**src/rtl/mem_port_arbiter_if.sv**
```systemverilog
// Bundle of the pipeline-side request/response, memory-side and status signals of mem_port_arbiter.
// The slave modport is the arbiter's view; master is the pipeline plus memory model.
interface mem_port_arbiter_if #(
   parameter int ADDR_W = 32,
   parameter int DATA_W = 32
);
   logic              if_req;
   logic [ADDR_W-1:0] if_addr;
   logic [DATA_W-1:0] if_rdata;
   logic              if_ack;
   logic              d_req;
   logic              d_we;
   logic [ADDR_W-1:0] d_addr;
   logic [DATA_W-1:0] d_wdata;
   logic [DATA_W-1:0] d_rdata;
   logic              d_ack;
   logic              mem_en;
   logic              mem_we;
   logic [ADDR_W-1:0] mem_addr;
   logic [DATA_W-1:0] mem_wdata;
   logic [DATA_W-1:0] mem_rdata;
   logic              stall_if;
   logic              stall_mem;
   logic [31:0]       perf_if_stall;
   logic [31:0]       perf_d_stall;

   modport slave (
      input  if_req, if_addr, d_req, d_we, d_addr, d_wdata, mem_rdata,
      output if_rdata, if_ack, d_rdata, d_ack, mem_en, mem_we, mem_addr, mem_wdata,
             stall_if, stall_mem, perf_if_stall, perf_d_stall
   );

   modport master (
      output if_req, if_addr, d_req, d_we, d_addr, d_wdata, mem_rdata,
      input  if_rdata, if_ack, d_rdata, d_ack, mem_en, mem_we, mem_addr, mem_wdata,
             stall_if, stall_mem, perf_if_stall, perf_d_stall
   );
endinterface

```
**src/rtl/mem_port_arbiter.sv**
```systemverilog
// Shares one single-port memory between instruction fetch (IF) and load/store (MEM), data first with IF anti-starvation.
// Defining ARB_PERF_EN builds saturating stall-cycle counters; otherwise the perf ports read 0.
module mem_port_arbiter #(
   parameter int ADDR_W     = 32,
   parameter int DATA_W     = 32,
   parameter int MEM_LAT    = 2,
   parameter int STARVE_MAX = 4
) (
   input logic               clk,
   input logic               rst,
   mem_port_arbiter_if.slave bus
);
   localparam int CNT_W = $clog2(MEM_LAT) + 1;
   localparam int STV_W = $clog2(STARVE_MAX + 1);
   localparam logic [CNT_W-1:0] CNT_LAST = CNT_W'(MEM_LAT - 1);
   localparam logic [STV_W-1:0] STV_MAX  = STV_W'(STARVE_MAX);

   typedef enum logic [1:0] {
      IDLE   = 2'd0,
      ACCESS = 2'd1,
      RESP   = 2'd2
   } state_t;

   state_t            state_r;
   logic [CNT_W-1:0]  cnt_r;
   logic [STV_W-1:0]  starve_r;
   logic              grant_d_r;
   logic              mem_en_r;
   logic              mem_we_r;
   logic [ADDR_W-1:0] mem_addr_r;
   logic [DATA_W-1:0] mem_wdata_r;
   logic [DATA_W-1:0] if_rdata_r;
   logic [DATA_W-1:0] d_rdata_r;
   logic              if_ack_r;
   logic              d_ack_r;

   logic cand_if_s;
   logic cand_d_s;
   logic pick_d_s;
   logic win_s;

   // Requests still waiting (the one being acked is excluded) and the arbitration winner
   always_comb begin
      cand_if_s = bus.if_req & ~if_ack_r;
      cand_d_s  = bus.d_req & ~d_ack_r;
      win_s     = cand_if_s | cand_d_s;
      pick_d_s  = 1'b0;
      if (cand_if_s && (starve_r == STV_MAX)) begin
         pick_d_s = 1'b0;
      end else begin
         pick_d_s = cand_d_s;
      end
   end

   // Access sequencer: arbitrate, hold the memory for MEM_LAT cycles, then pulse the winner's ack
   always_ff @(posedge clk or negedge rst) begin
      if (!rst) begin
         state_r     <= IDLE;
         cnt_r       <= {CNT_W{1'b0}};
         starve_r    <= {STV_W{1'b0}};
         grant_d_r   <= 1'b0;
         mem_en_r    <= 1'b0;
         mem_we_r    <= 1'b0;
         mem_addr_r  <= {ADDR_W{1'b0}};
         mem_wdata_r <= {DATA_W{1'b0}};
         if_rdata_r  <= {DATA_W{1'b0}};
         d_rdata_r   <= {DATA_W{1'b0}};
         if_ack_r    <= 1'b0;
         d_ack_r     <= 1'b0;
      end else begin
         if_ack_r <= 1'b0;
         d_ack_r  <= 1'b0;
         case (state_r)
            IDLE, RESP: begin
               cnt_r <= {CNT_W{1'b0}};
               if (win_s) begin
                  state_r     <= ACCESS;
                  grant_d_r   <= pick_d_s;
                  mem_en_r    <= 1'b1;
                  mem_we_r    <= pick_d_s & bus.d_we;
                  mem_addr_r  <= pick_d_s ? bus.d_addr : bus.if_addr;
                  mem_wdata_r <= pick_d_s ? bus.d_wdata : {DATA_W{1'b0}};
                  if (!pick_d_s) begin
                     starve_r <= {STV_W{1'b0}};
                  end else if (cand_if_s && (starve_r != STV_MAX)) begin
                     starve_r <= starve_r + STV_W'(1);
                  end
               end else begin
                  state_r  <= IDLE;
                  mem_en_r <= 1'b0;
                  mem_we_r <= 1'b0;
               end
            end
            ACCESS: begin
               if (cnt_r == CNT_LAST) begin
                  state_r  <= RESP;
                  cnt_r    <= {CNT_W{1'b0}};
                  mem_en_r <= 1'b0;
                  mem_we_r <= 1'b0;
                  if (grant_d_r) begin
                     d_ack_r <= 1'b1;
                     if (!mem_we_r) begin
                        d_rdata_r <= bus.mem_rdata;
                     end
                  end else begin
                     if_ack_r   <= 1'b1;
                     if_rdata_r <= bus.mem_rdata;
                  end
               end else begin
                  cnt_r <= cnt_r + CNT_W'(1);
               end
            end
            default: begin
               state_r  <= IDLE;
               mem_en_r <= 1'b0;
               mem_we_r <= 1'b0;
            end
         endcase
      end
   end

   assign bus.if_ack    = if_ack_r;
   assign bus.d_ack     = d_ack_r;
   assign bus.if_rdata  = if_rdata_r;
   assign bus.d_rdata   = d_rdata_r;
   assign bus.mem_en    = mem_en_r;
   assign bus.mem_we    = mem_we_r;
   assign bus.mem_addr  = mem_addr_r;
   assign bus.mem_wdata = mem_wdata_r;
   assign bus.stall_if  = cand_if_s;
   assign bus.stall_mem = cand_d_s;

`ifdef ARB_PERF_EN
   logic [31:0] perf_if_r;
   logic [31:0] perf_d_r;

   // Saturating counts of cycles each stage spends stalled
   always_ff @(posedge clk or negedge rst) begin
      if (!rst) begin
         perf_if_r <= 32'd0;
         perf_d_r  <= 32'd0;
      end else begin
         if (cand_if_s && (perf_if_r != 32'hFFFF_FFFF)) begin
            perf_if_r <= perf_if_r + 32'd1;
         end
         if (cand_d_s && (perf_d_r != 32'hFFFF_FFFF)) begin
            perf_d_r <= perf_d_r + 32'd1;
         end
      end
   end

   assign bus.perf_if_stall = perf_if_r;
   assign bus.perf_d_stall  = perf_d_r;
`else
   assign bus.perf_if_stall = 32'd0;
   assign bus.perf_d_stall  = 32'd0;
`endif
endmodule

```
**src/flat_wrapper.sv**
```systemverilog
// flat-port wrapper written by rule: the top's interface ports become plain ports
module mem_port_arbiter_flat 
#(
   parameter int ADDR_W     = 32,
   parameter int DATA_W     = 32,
   parameter int MEM_LAT    = 2,
   parameter int STARVE_MAX = 4
)
  (clk, rst, bus_if_req, bus_if_addr, bus_d_req, bus_d_we, bus_d_addr, bus_d_wdata, bus_mem_rdata, bus_if_rdata, bus_if_ack, bus_d_rdata, bus_d_ack, bus_mem_en, bus_mem_we, bus_mem_addr, bus_mem_wdata, bus_stall_if, bus_stall_mem, bus_perf_if_stall, bus_perf_d_stall);
  mem_port_arbiter_if #(.ADDR_W(ADDR_W), .DATA_W(DATA_W)) bus_i ();
  input logic clk;
  input logic rst;
  input wire logic [$bits(bus_i.if_req)-1:0] bus_if_req;
  input wire logic [$bits(bus_i.if_addr)-1:0] bus_if_addr;
  input wire logic [$bits(bus_i.d_req)-1:0] bus_d_req;
  input wire logic [$bits(bus_i.d_we)-1:0] bus_d_we;
  input wire logic [$bits(bus_i.d_addr)-1:0] bus_d_addr;
  input wire logic [$bits(bus_i.d_wdata)-1:0] bus_d_wdata;
  input wire logic [$bits(bus_i.mem_rdata)-1:0] bus_mem_rdata;
  output wire logic [$bits(bus_i.if_rdata)-1:0] bus_if_rdata;
  output wire logic [$bits(bus_i.if_ack)-1:0] bus_if_ack;
  output wire logic [$bits(bus_i.d_rdata)-1:0] bus_d_rdata;
  output wire logic [$bits(bus_i.d_ack)-1:0] bus_d_ack;
  output wire logic [$bits(bus_i.mem_en)-1:0] bus_mem_en;
  output wire logic [$bits(bus_i.mem_we)-1:0] bus_mem_we;
  output wire logic [$bits(bus_i.mem_addr)-1:0] bus_mem_addr;
  output wire logic [$bits(bus_i.mem_wdata)-1:0] bus_mem_wdata;
  output wire logic [$bits(bus_i.stall_if)-1:0] bus_stall_if;
  output wire logic [$bits(bus_i.stall_mem)-1:0] bus_stall_mem;
  output wire logic [$bits(bus_i.perf_if_stall)-1:0] bus_perf_if_stall;
  output wire logic [$bits(bus_i.perf_d_stall)-1:0] bus_perf_d_stall;
  assign bus_i.if_req = bus_if_req;
  assign bus_i.if_addr = bus_if_addr;
  assign bus_i.d_req = bus_d_req;
  assign bus_i.d_we = bus_d_we;
  assign bus_i.d_addr = bus_d_addr;
  assign bus_i.d_wdata = bus_d_wdata;
  assign bus_i.mem_rdata = bus_mem_rdata;
  assign bus_if_rdata = bus_i.if_rdata;
  assign bus_if_ack = bus_i.if_ack;
  assign bus_d_rdata = bus_i.d_rdata;
  assign bus_d_ack = bus_i.d_ack;
  assign bus_mem_en = bus_i.mem_en;
  assign bus_mem_we = bus_i.mem_we;
  assign bus_mem_addr = bus_i.mem_addr;
  assign bus_mem_wdata = bus_i.mem_wdata;
  assign bus_stall_if = bus_i.stall_if;
  assign bus_stall_mem = bus_i.stall_mem;
  assign bus_perf_if_stall = bus_i.perf_if_stall;
  assign bus_perf_d_stall = bus_i.perf_d_stall;
  mem_port_arbiter #(.ADDR_W(ADDR_W), .DATA_W(DATA_W), .MEM_LAT(MEM_LAT), .STARVE_MAX(STARVE_MAX)) u_core (.clk(clk), .rst(rst), .bus(bus_i));
endmodule
```
**config.mk**
```make
export PLATFORM = ihp-sg13g2
export DESIGN_NAME = mem_port_arbiter_flat
export DESIGN_NICKNAME = d
export VERILOG_FILES = /design/src/rtl/mem_port_arbiter_if.sv /design/src/rtl/mem_port_arbiter.sv /design/src/flat_wrapper.sv
export SDC_FILE = /design/constraint.sdc
export NUM_CORES = 1
export LEC_CHECK = 0
export CAP_MARGIN = 20
export CORE_MARGIN = 20
export CORE_UTILIZATION = 61
export DETAILED_ROUTE_END_ITERATION = 10
export DONT_BUFFER_PORTS = 1
export PLACE_DENSITY = 0.88
export SETUP_SLACK_MARGIN = 0.3
export SYNTH_ARGS = -nofsm -noshare
export SYNTH_HDL_FRONTEND = slang
export SYNTH_SLANG_ARGS = --single-unit
export TNS_END_PERCENT = 30
```
**constraint.sdc**
```tcl
create_clock -name clk -period 1.3 [get_ports clk]
set_input_delay 0.195 -clock clk [delete_from_list [all_inputs] [get_ports clk]]
set_output_delay 0.195 -clock clk [all_outputs]
set_load 0.02 [all_outputs]
```
==> results.yml, run 1 <==
routing:
  wl_um: 35210
  dr_wl_metal3_um: 13330
  drt-metal2-wl_um: 18370
  drt_first_pass_iters: 4
  dr_wl_metal4_um: 3493
  drc: 0
  vias_per_cell: 6.819
  vias: 5264
  ant_nets: 0
  post_drt_wl_per_cell_um: 45.61
  drtIter0Drc: 598
global_routing:
  grt_max_degree: 140
  gr-total-overflow: 0
  grt_antenna_before_repair: 0
  track_usage_pct: 13.12
  grt_pass1_wl_um: 43890
  first_global_vias: 4903
timing:
  hold_viol_final: 108
  whs_ns: -0.1059
  rsz0062_at_grt: "true"
  finClkSkew_ns: 0.01312
  worst_slack_ns: 0.02531
  worst_slew_pin_slew_ns: 0.6604
  finalCritPeriodShare_pct: 98.05
  slew_headroom_pct: 73.66
  drv_slew: 0
  setup_viol: 0
  fanout_violations: 2
  min_period_ns: 1.275
  max_freq_ghz: 0.7845
floorplan:
  io_pins: 331
  start_util_pct: 62.88
  die-area_sq_um: 31010
  coreArea_sq_um: 17970
  rows: 35
  taps: 0
  fp.dieH_um: 176.1
  die_w_um: 176.1
setup_path:
  crit_family: "simple AND/OR/NAND/NOR gates"
  path_max_fanout: 5
  arrival_ns: 1.54
  slowest_stage: "a221oi_1"
  rrSetupSlack_ns: 0.03
  cp_common_cell: "buf_1"
  worstPathRequired_ns: 1.57
  start_kind: "register"
  path_buf_inv: 3
  reg2reg_from: "u_core.bus.if_ack"
  max_stage_delay_ns: 0.20
  crit_type: "reg2reg"
  end_kind: "register"
  reg2regPathDepth: 7
  r2r-end: "u_core.bus.mem_addr[17]"
  path_cells: "nand2b_2 -> nor4_2 -> nor3_2 -> buf_8 -> buf_1 -> buf_1 -> a221oi_1"
layout:
  instances_no_fill: 772
  antennaDiodeCount: 0
  drive_gt1_share_pct: 16.19
  syn2layout_area_growth_pct: 34.86
  nets: 895
cts:
  cts_root_buffer: "buf_4"
  cts_buffer_depth: 3
  cts_max_level: 5
  cts_tree: "done"
  cts_buffers: 49
  clk_pin_slew_worst_paths_ns: 0.05
  clock-sinks: 139
  clock_latency_ns: 0.43
yosys:
  ys.flop_type: "dfrbpq_1"
  syn_inst: 530
  post-synth-top-count-cell: "dfrbpq_1"
  synth_area_leaders: "dfrbpq_1 60%, mux2_1 10%, buf_1 4.2%"
  netlist.area_leader.share_pct: 60.26
  yosys_warnings: 1
  ys_seq_area_share_pct: 60.26
  post-synth-top-area-cell: "dfrbpq_1"
  yosys_register_bits: 139
  netlist_area_sq_um: 11300
  synth_cell_types: 29
  synth.avg_cell_area_sq_um: 21.32
  synth_top_cells_by_count: "139 x dfrbpq_1, 70 x inv_1, 66 x buf_1"
run_status:
  violations: "hold timing, fanout limit"
  status: "finished with violations"
placed_design:
  portBuffers: 0
  dp.cells: 546
  place_hpwl_um: 19130
  dp_slack_ns: 0.02078
  place.gp.congestion: 0.6083
power:
  p_leak_nw: 358.0
  ir_worst_vdd_uv: 13420
  powerDensity_nw_per_um2: 1208
hold_path:
  holdCritPathClass: "in2async"
run:
  drv_cap: 0
==> metrics by stage <==
step | hold WS (ns) | utilization, % | area, sq um | setup TNS, ns | power [mW]
after floorplan | 0.2743 | - | 11760 | 0 | 12.76
after global placement | 0.2869 | 61.02 | 10970 | 0 | 13.11
after detailed placement | 0.2956 | 61.02 | 10970 | 0 | 13.30
after CTS | -0.1015 | 81.12 | 14580 | 0 | 17.17
after global routing | 0.01115 | 84.80 | 15240 | -0.03399 | 18.99
final | -0.1059 | 84.80 | 15240 | 0 | 18.41
==> state kept, by name, indices dropped and copies added, names as in the netlist <==
register              count
u_core.bus.d_rdata       32
u_core.bus.if_rdata      32
u_core.bus.mem_addr      32
u_core.bus.mem_wdata     32
u_core.starve_r           3
u_core.cnt_r              2
u_core.bus.d_ack          1
u_core.bus.if_ack         1
u_core.bus.mem_en         1
u_core.bus.mem_we         1
u_core.grant_d_r          1
u_core.state_r            1
==> report_power, final <==
part | switching, mW | internal (mW)
Clock | 1.31 | 1.86
Sequential | 2.20 | 8.50
Combinational | 1.83 | 2.71
==> kinds of logic (layout without fill, tap and decap cells) <==
kind of cell	Yosys count	in the layout	share of synthesized area, %
simple gates	92	92	7.354
flops	139	139	60.26
other cells	1	64	0.06423
mux	64	64	10.31
buf+inv	161	340	13.47
compound gates	73	73	8.542
==> timing repair <==
item,in CTS,in global routing
endpoints found under the hold margin,222,9
resized for setup,70,55
setup endpoints to repair,132,131
pin swaps,12,32
setup buffers,22,12
hold buffers,127,4
==> metal layers <==
layer | GRT usage [%] | up-vias | share of wire, %
Metal4 | 1.599 | 4 | 9.9
Metal3 | 17.43 | 379 | 38
Metal2 | 35.95 | 2662 | 52
Metal5 | 0 | - | 0.048
Metal1 | - | 2219 | -
==> cell type report <==
| class | count | area, sq um |
|---|---|---|
| tie cells | 64 | 464.5 |
| flip-flops and latches | 139 | 6815 |
| fillers | 466 | 2732 |
| clock inverters | 11 | 59.88 |
| repair buffers | 209 | 3656 |
| clock buffers | 50 | 863.7 |
| inverters | 70 | 391.9 |
| multi-input cells | 229 | 2988 |
==> layout by cell type (no fill, tap or decap), types with 2 or more instances in the layout <==
cell type / instances
nor2_1: 35
nand2b_1: 8
mux2_2: 2
tielo: 64
a21o_1: 34
inv_1: 79
nor4_1: 2
and3_1: 2
buf_8: 41
buf_1: 27
a21oi_2: 2
nor2b_1: 27
dfrbpq_1: 136
mux2_1: 62
buf_4: 37
buf_16: 13
a221oi_1: 32
buf_2: 10
dfrbpq_2: 3
nor2b_2: 9
dlygate4sd3_1: 131
o21ai_1: 4
inv_4: 2
==> how the worst max path moves through the flow <==
stage / from / end / slack, ns / cells after the start
after floorplan: u_core.bus.mem_en / u_core.bus.d_rdata[10] / 0.21 / 7
after global placement: bus_d_req / u_core.bus.mem_addr[9] / 0.04 / 6
after detailed placement: bus_d_req / u_core.bus.mem_addr[4] / 0.02 / 6
after CTS: u_core.bus.if_ack / u_core.bus.mem_addr[24] / 0.22 / 6
after global routing: u_core.bus.if_ack / u_core.bus.mem_addr[17] / -0.03 / 7
final: u_core.bus.if_ack / u_core.bus.mem_addr[17] / 0.03 / 7
Power figures use the tool's default switching activity.
==> run 2: changes to the inputs <==
--- a/config.mk
+++ b/config.mk
@@ -7,10 +7,10 @@
 export LEC_CHECK = 0
 export CAP_MARGIN = 20
 export CORE_MARGIN = 20
-export CORE_UTILIZATION = 61
+export CORE_UTILIZATION = 45
 export DETAILED_ROUTE_END_ITERATION = 10
 export DONT_BUFFER_PORTS = 1
-export PLACE_DENSITY = 0.88
+export PLACE_DENSITY = 0.7
 export SETUP_SLACK_MARGIN = 0.3
 export SYNTH_ARGS = -nofsm -noshare
 export SYNTH_HDL_FRONTEND = slang
==> constraint.sdc (replaced) <==
create_clock -name clk -period 1.3 [get_ports clk]
set_input_delay 0.195 -clock clk [delete_from_list [all_inputs] [get_ports clk]]
set_output_delay 0.195 -clock clk [all_outputs]
set_load 0.01 [all_outputs]
==> run 2 against run 1 <==
  * The run still ends with hold timing, fanout limit unresolved
  * First-iteration DRC count down 59%
  * Setup slack gained 0.15 ns
  * Combinational power down 7.9%
  * Total power rose by 5.5%
  * Flip-flop and latch count unchanged
  * Design area is 3.5% higher
  * Global-route usage fell by 3.5 points
  * Wire length is 13% lower
  * Critical path depth decreased by 1
  * Critical endpoint is now u_core.bus.mem_addr[14]
==> results.yml, run 2 (synthesis results as in run 1) <==
layout:
  antennaDiodeCount: 0
  syn2layout_area_growth_pct: 39.51
  final_cell_mix: "138 x dfrbpq_1, 134 x dlygate4sd3_1, 80 x inv_1"
  stdcell_area_sq_um: 15770
  instances_no_fill: 765
  register_area_sq_um: 6811
  multi_input_area_sq_um: 3041
  fillers: 989
  nets: 889
  drive_gt1_share_pct: 16.73
  final_common_cell: "dfrbpq_1"
timing:
  whs_ns: -0.05335
  slew_headroom_pct: 88.47
  drv_slew: 0
  max_freq_ghz: 0.8903
  finClkSkew_ns: 0.006554
  hold_viol_final: 63
  finalSetupTns_ns: 0
  rsz0062_at_grt: "true"
  worst_slew_pin_slew_ns: 0.2891
  setup_viol: 0
  finalCritPeriodShare_pct: 86.40
  fanout_violations: 1
  worst_slack_ns: 0.1768
  min_period_ns: 1.123
routing:
  vias_per_cell: 6.080
  drt_first_pass_iters: 4
  ant_nets: 0
  wl_um: 30510
  vias: 4651
  drc: 0
  post_drt_wl_per_cell_um: 39.88
  drtIter0Drc: 248
run_status:
  violations: "hold timing, fanout limit"
  status: "finished with violations"
power:
  powerDensity_nw_per_um2: 1232
  ir_worst_vdd_uv: 14250
  p_leak_nw: 736.1
global_routing:
  grt_max_degree: 101
  grt_antenna_before_repair: 0
  track_usage_pct: 9.599
  grt_pass1_wl_um: 41160
  first_global_vias: 4758
  gr-total-overflow: 0
setup_path:
  path_max_fanout: 7
  arrival_ns: 1.33
  end_kind: "register"
  path_cells: "nand2b_2 -> nor4_2 -> nor3_2 -> buf_8 -> buf_2 -> a221oi_1"
  path_buf_inv: 2
  start_kind: "register"
  crit_type: "reg2reg"
  slowest_stage: "a221oi_1"
  crit_family: "simple AND/OR/NAND/NOR gates"
  worstPathRequired_ns: 1.51
  max_stage_delay_ns: 0.19
floorplan:
  rows: 41
  fp.dieH_um: 198.5
  io_pins: 331
  start_util_pct: 46.17
  die-area_sq_um: 39390
  coreArea_sq_um: 24470
  taps: 0
  die_w_um: 198.5
placed_design:
  placed_area_sq_um: 11040
  place_hpwl_um: 19280
  dp_slack_ns: 0.06350
  place.gp.congestion: 0.6403
  portBuffers: 0
  dp.cells: 543
cts:
  clock_latency_ns: 0.37
  cts_root_buffer: "buf_8"
  cts_buffer_depth: 3
  cts_buffers: 49
  cts_tree: "done"
  clk_pin_slew_worst_paths_ns: 0.03
  cts_max_level: 5
  clock-sinks: 139
hold_path:
  holdCritPathClass: "in2async"
run:
  drv_cap: 0
==> run 2: final cells by class <==
type / count / share of cell area [%]
clock buffer: 49 / 9.541
clock inverter: 11 / 0.3798
inverter: 70 / 2.428
multi-input combinational: 229 / 19.29
sequential: 139 / 43.20
tie: 64 / 2.946
timing repair buffer: 203 / 22.21
==> run 2: metal layers <==
metal	vias up	wire (um)	part of all wire, %	global-route usage (%)
Metal2	2268	16340	54	24.34
Metal1	2214	-	-	-
Metal4	4	1170	3.8	0.4436
Metal3	165	12990	43	14.76
Metal5	-	7	0.023	0
==> run 2: what timing repair did <==
| item | 4_1_cts | 5_1_grt |
|---|---|---|
| endpoints found under the setup margin | 128 | 132 |
| setup buffers | 11 | 12 |
| resized for setup | 37 | 59 |
| pin swaps | 8 | 15 |
| endpoints found under the hold margin | 152 | 10 |
| hold buffers | 124 | 10 |
==> run 2: where the power goes <==
group          internal [mW]  total (mW)  switching, mW
Sequential              8.51        9.99           1.48
Clock                   3.67        5.24           1.57
Combinational           2.66        4.18           1.52
Total                   14.8        19.4           4.57
==> run 2: through the flow <==
step | power [mW] | util, %
after CTS | 18.49 | 60.90
after global routing | 20.15 | 64.42
after floorplan | 12.06 | -
after global placement | 12.59 | 45.09
final | 19.42 | 64.42
after detailed placement | 12.72 | 45.09
==> run 2: worst paths after layout <==
kind | cells past startpoint | slack (ns) | startpoint | end
min in group clk | 4 | 0.13 | bus_d_req | u_core.starve_r[1]
max reg2reg | 6 | 0.18 | u_core.bus.if_ack | u_core.bus.mem_addr[14]
max | 6 | 0.18 | u_core.bus.if_ack | u_core.bus.mem_addr[14]
min | 0 | -0.05 | rst | u_core.bus.if_rdata[31]
min reg2reg | 1 | 0.29 | u_core.cnt_r[1] | u_core.cnt_r[1]
max in group asynchronous | 3 | 0.52 | rst | u_core.bus.d_rdata[16]
==> run 3: changes to the inputs <==
--- a/config.mk
+++ b/config.mk
@@ -11,7 +11,6 @@
 export DETAILED_ROUTE_END_ITERATION = 10
 export DONT_BUFFER_PORTS = 1
 export PLACE_DENSITY = 0.7
-export SETUP_SLACK_MARGIN = 0.3
 export SYNTH_ARGS = -nofsm -noshare
 export SYNTH_HDL_FRONTEND = slang
 export SYNTH_SLANG_ARGS = --single-unit
==> run 3 against run 2 <==
  * The run still ends with hold timing, fanout limit unresolved
  * Clock skew down 0.0013 ns
  * Final cell count shrank 2.9%
  * Combinational power down 22%
  * Clock power barely moved
  * Largest cell class unchanged
  * Largest power group unchanged
==> results.yml, run 3 (synthesis results as in run 1) <==
timing:
  worst_slack_ns: 0.07288
  min_period_ns: 1.227
  finClkSkew_ns: 0.005289
  max_freq_ghz: 0.8149
  finalCritPeriodShare_pct: 94.39
  finalSetupTns_ns: 0
  hold_viol_final: 36
  drv_slew: 0
  fanout_violations: 3
  worst_slew_pin_slew_ns: 0.4082
  whs_ns: -0.03188
  setup_viol: 0
  slew_headroom_pct: 83.72
setup_path:
  cp_common_cell: "buf_1"
  arrival_ns: 1.44
  path_cells: "nand2b_2 -> nor4_2 -> nor3_2 -> buf_8 -> buf_1 -> buf_1 -> a221oi_1"
  max_stage_delay_ns: 0.19
  end_kind: "register"
  start_kind: "register"
  crit_type: "reg2reg"
  path_max_fanout: 7
  worstPathRequired_ns: 1.51
  path_buf_inv: 3
  crit_family: "simple AND/OR/NAND/NOR gates"
  slowest_stage: "a221oi_1"
hold_path:
  holdCritPathClass: "in2async"
layout:
  fillers: 1074
  postLayoutCoreUtil_pct: 60.97
  final_common_cell: "dfrbpq_1"
  stdcell_area_sq_um: 14920
  nets: 867
  register_area_sq_um: 6809
  drive_gt1_share_pct: 11.04
  syn2layout_area_growth_pct: 32.05
  multi_input_area_sq_um: 2961
  antennaDiodeCount: 0
  final_cell_mix: "139 x dfrbpq_1, 133 x dlygate4sd3_1, 81 x inv_1"
run:
  drv_cap: 0
global_routing:
  grt_antenna_before_repair: 0
  gr-total-overflow: 0
  track_usage_pct: 9.407
  grt_max_degree: 123
  grt_busiest_layer: "Metal2"
  gr-usage-metal3_pct: 14.15
  first_global_vias: 4547
  gr-usage-metal2_pct: 24.37
  grt_pass1_wl_um: 40100
  metal4_usage_pct: 0.3298
routing:
  drt-metal2-wl_um: 15860
  ant_nets: 0
  dr_wl_metal4_um: 859
  wl_um: 29250
  vias_per_cell: 5.978
  drt_first_pass_iters: 5
  drc: 0
  post_drt_wl_per_cell_um: 39.37
  dr_wl_metal3_um: 12530
  vias: 4442
  drtIter0Drc: 220
cts:
  clk_pin_slew_worst_paths_ns: 0.03
  clock_latency_ns: 0.37
  cts_setup_buffers: 0
  cts_buffers: 49
  cts_max_level: 5
  cts_buffer_depth: 3
  cts_tree: "done"
  clock-sinks: 139
  cts_root_buffer: "buf_8"
floorplan:
  coreArea_sq_um: 24470
  start_util_pct: 46.17
  taps: 0
  die-area_sq_um: 39390
  die_w_um: 198.5
  rows: 41
  fp.dieH_um: 198.5
  io_pins: 331
power:
  powerDensity_nw_per_um2: 1236
  p_leak_nw: 759.6
  ir_worst_vdd_uv: 15310
run_status:
  violations: "hold timing, fanout limit"
  status: "finished with violations"
placed_design:
  placed_area_sq_um: 11150
  place_hpwl_um: 19630
  dp_slack_ns: 0.09728
  place.gp.congestion: 0.6328
  portBuffers: 0
[run 3: cell count changes in the layout (fill, tap and decap cells not counted), moves of 2 or more]
cell / change
nor2b_1: +9
buf_2: -2
buf_16: -12
buf_8: -8
nor2b_2: -9
nor2_1: +10
nor2_2: -10
[run 3: cell type report]
type,instances,share of cell area [%]
Sequential cell,139,45.63
Tie cell,64,3.113
Multi-Input combinational cell,229,19.84
Clock inverter,11,0.4013
Inverter,70,2.554
Clock buffer,49,10.08
Timing Repair Buffer,181,18.37
[run 3: path summary, 6_finish.rpt]
check / from / endpoint / slack [ns] / cells past startpoint
worst max-delay path: u_core.bus.if_ack / u_core.bus.mem_addr[11] / 0.07 / 7
min in group clk: bus_if_req / u_core.starve_r[0] / 0.11 / 3
worst min register to register: u_core.cnt_r[1] / u_core.cnt_r[1] / 0.30 / 1
worst min-delay path: rst / u_core.bus.if_rdata[28] / -0.03 / 0
max in group asynchronous: rst / u_core.bus.d_rdata[22] / 0.56 / 3
worst max register to register: u_core.bus.if_ack / u_core.bus.mem_addr[11] / 0.07 / 7
[run 3: stage by stage]
step / cells / power (mW)
2_1_floorplan: 593 / 12.05
3_3_place_gp: 547 / 12.74
3_5_place_dp: 547 / 12.88
4_1_cts: 729 / 18.38
5_1_grt: 743 / 19.20
6_report: 743 / 18.45
[run 3: what timing repair did]
item	in CTS	in global routing
endpoints found under the setup margin	0	11
hold buffers	122	11
gates resized for setup	0	3
endpoints found under the hold margin	147	22
[run 3: power by group]
group	switching [mW]	internal, mW	total (mW)
logic	1.31	1.94	3.25
clock network	1.56	3.67	5.23
registers	1.46	8.51	9.97
total	4.33	14.1	18.4
[run 3: per-layer routing]
metal	vias to the layer above	share of wire [%]
Metal1	2163	-
Metal2	2125	54
Metal3	148	43
Metal4	6	2.9
Metal5	-	0.021
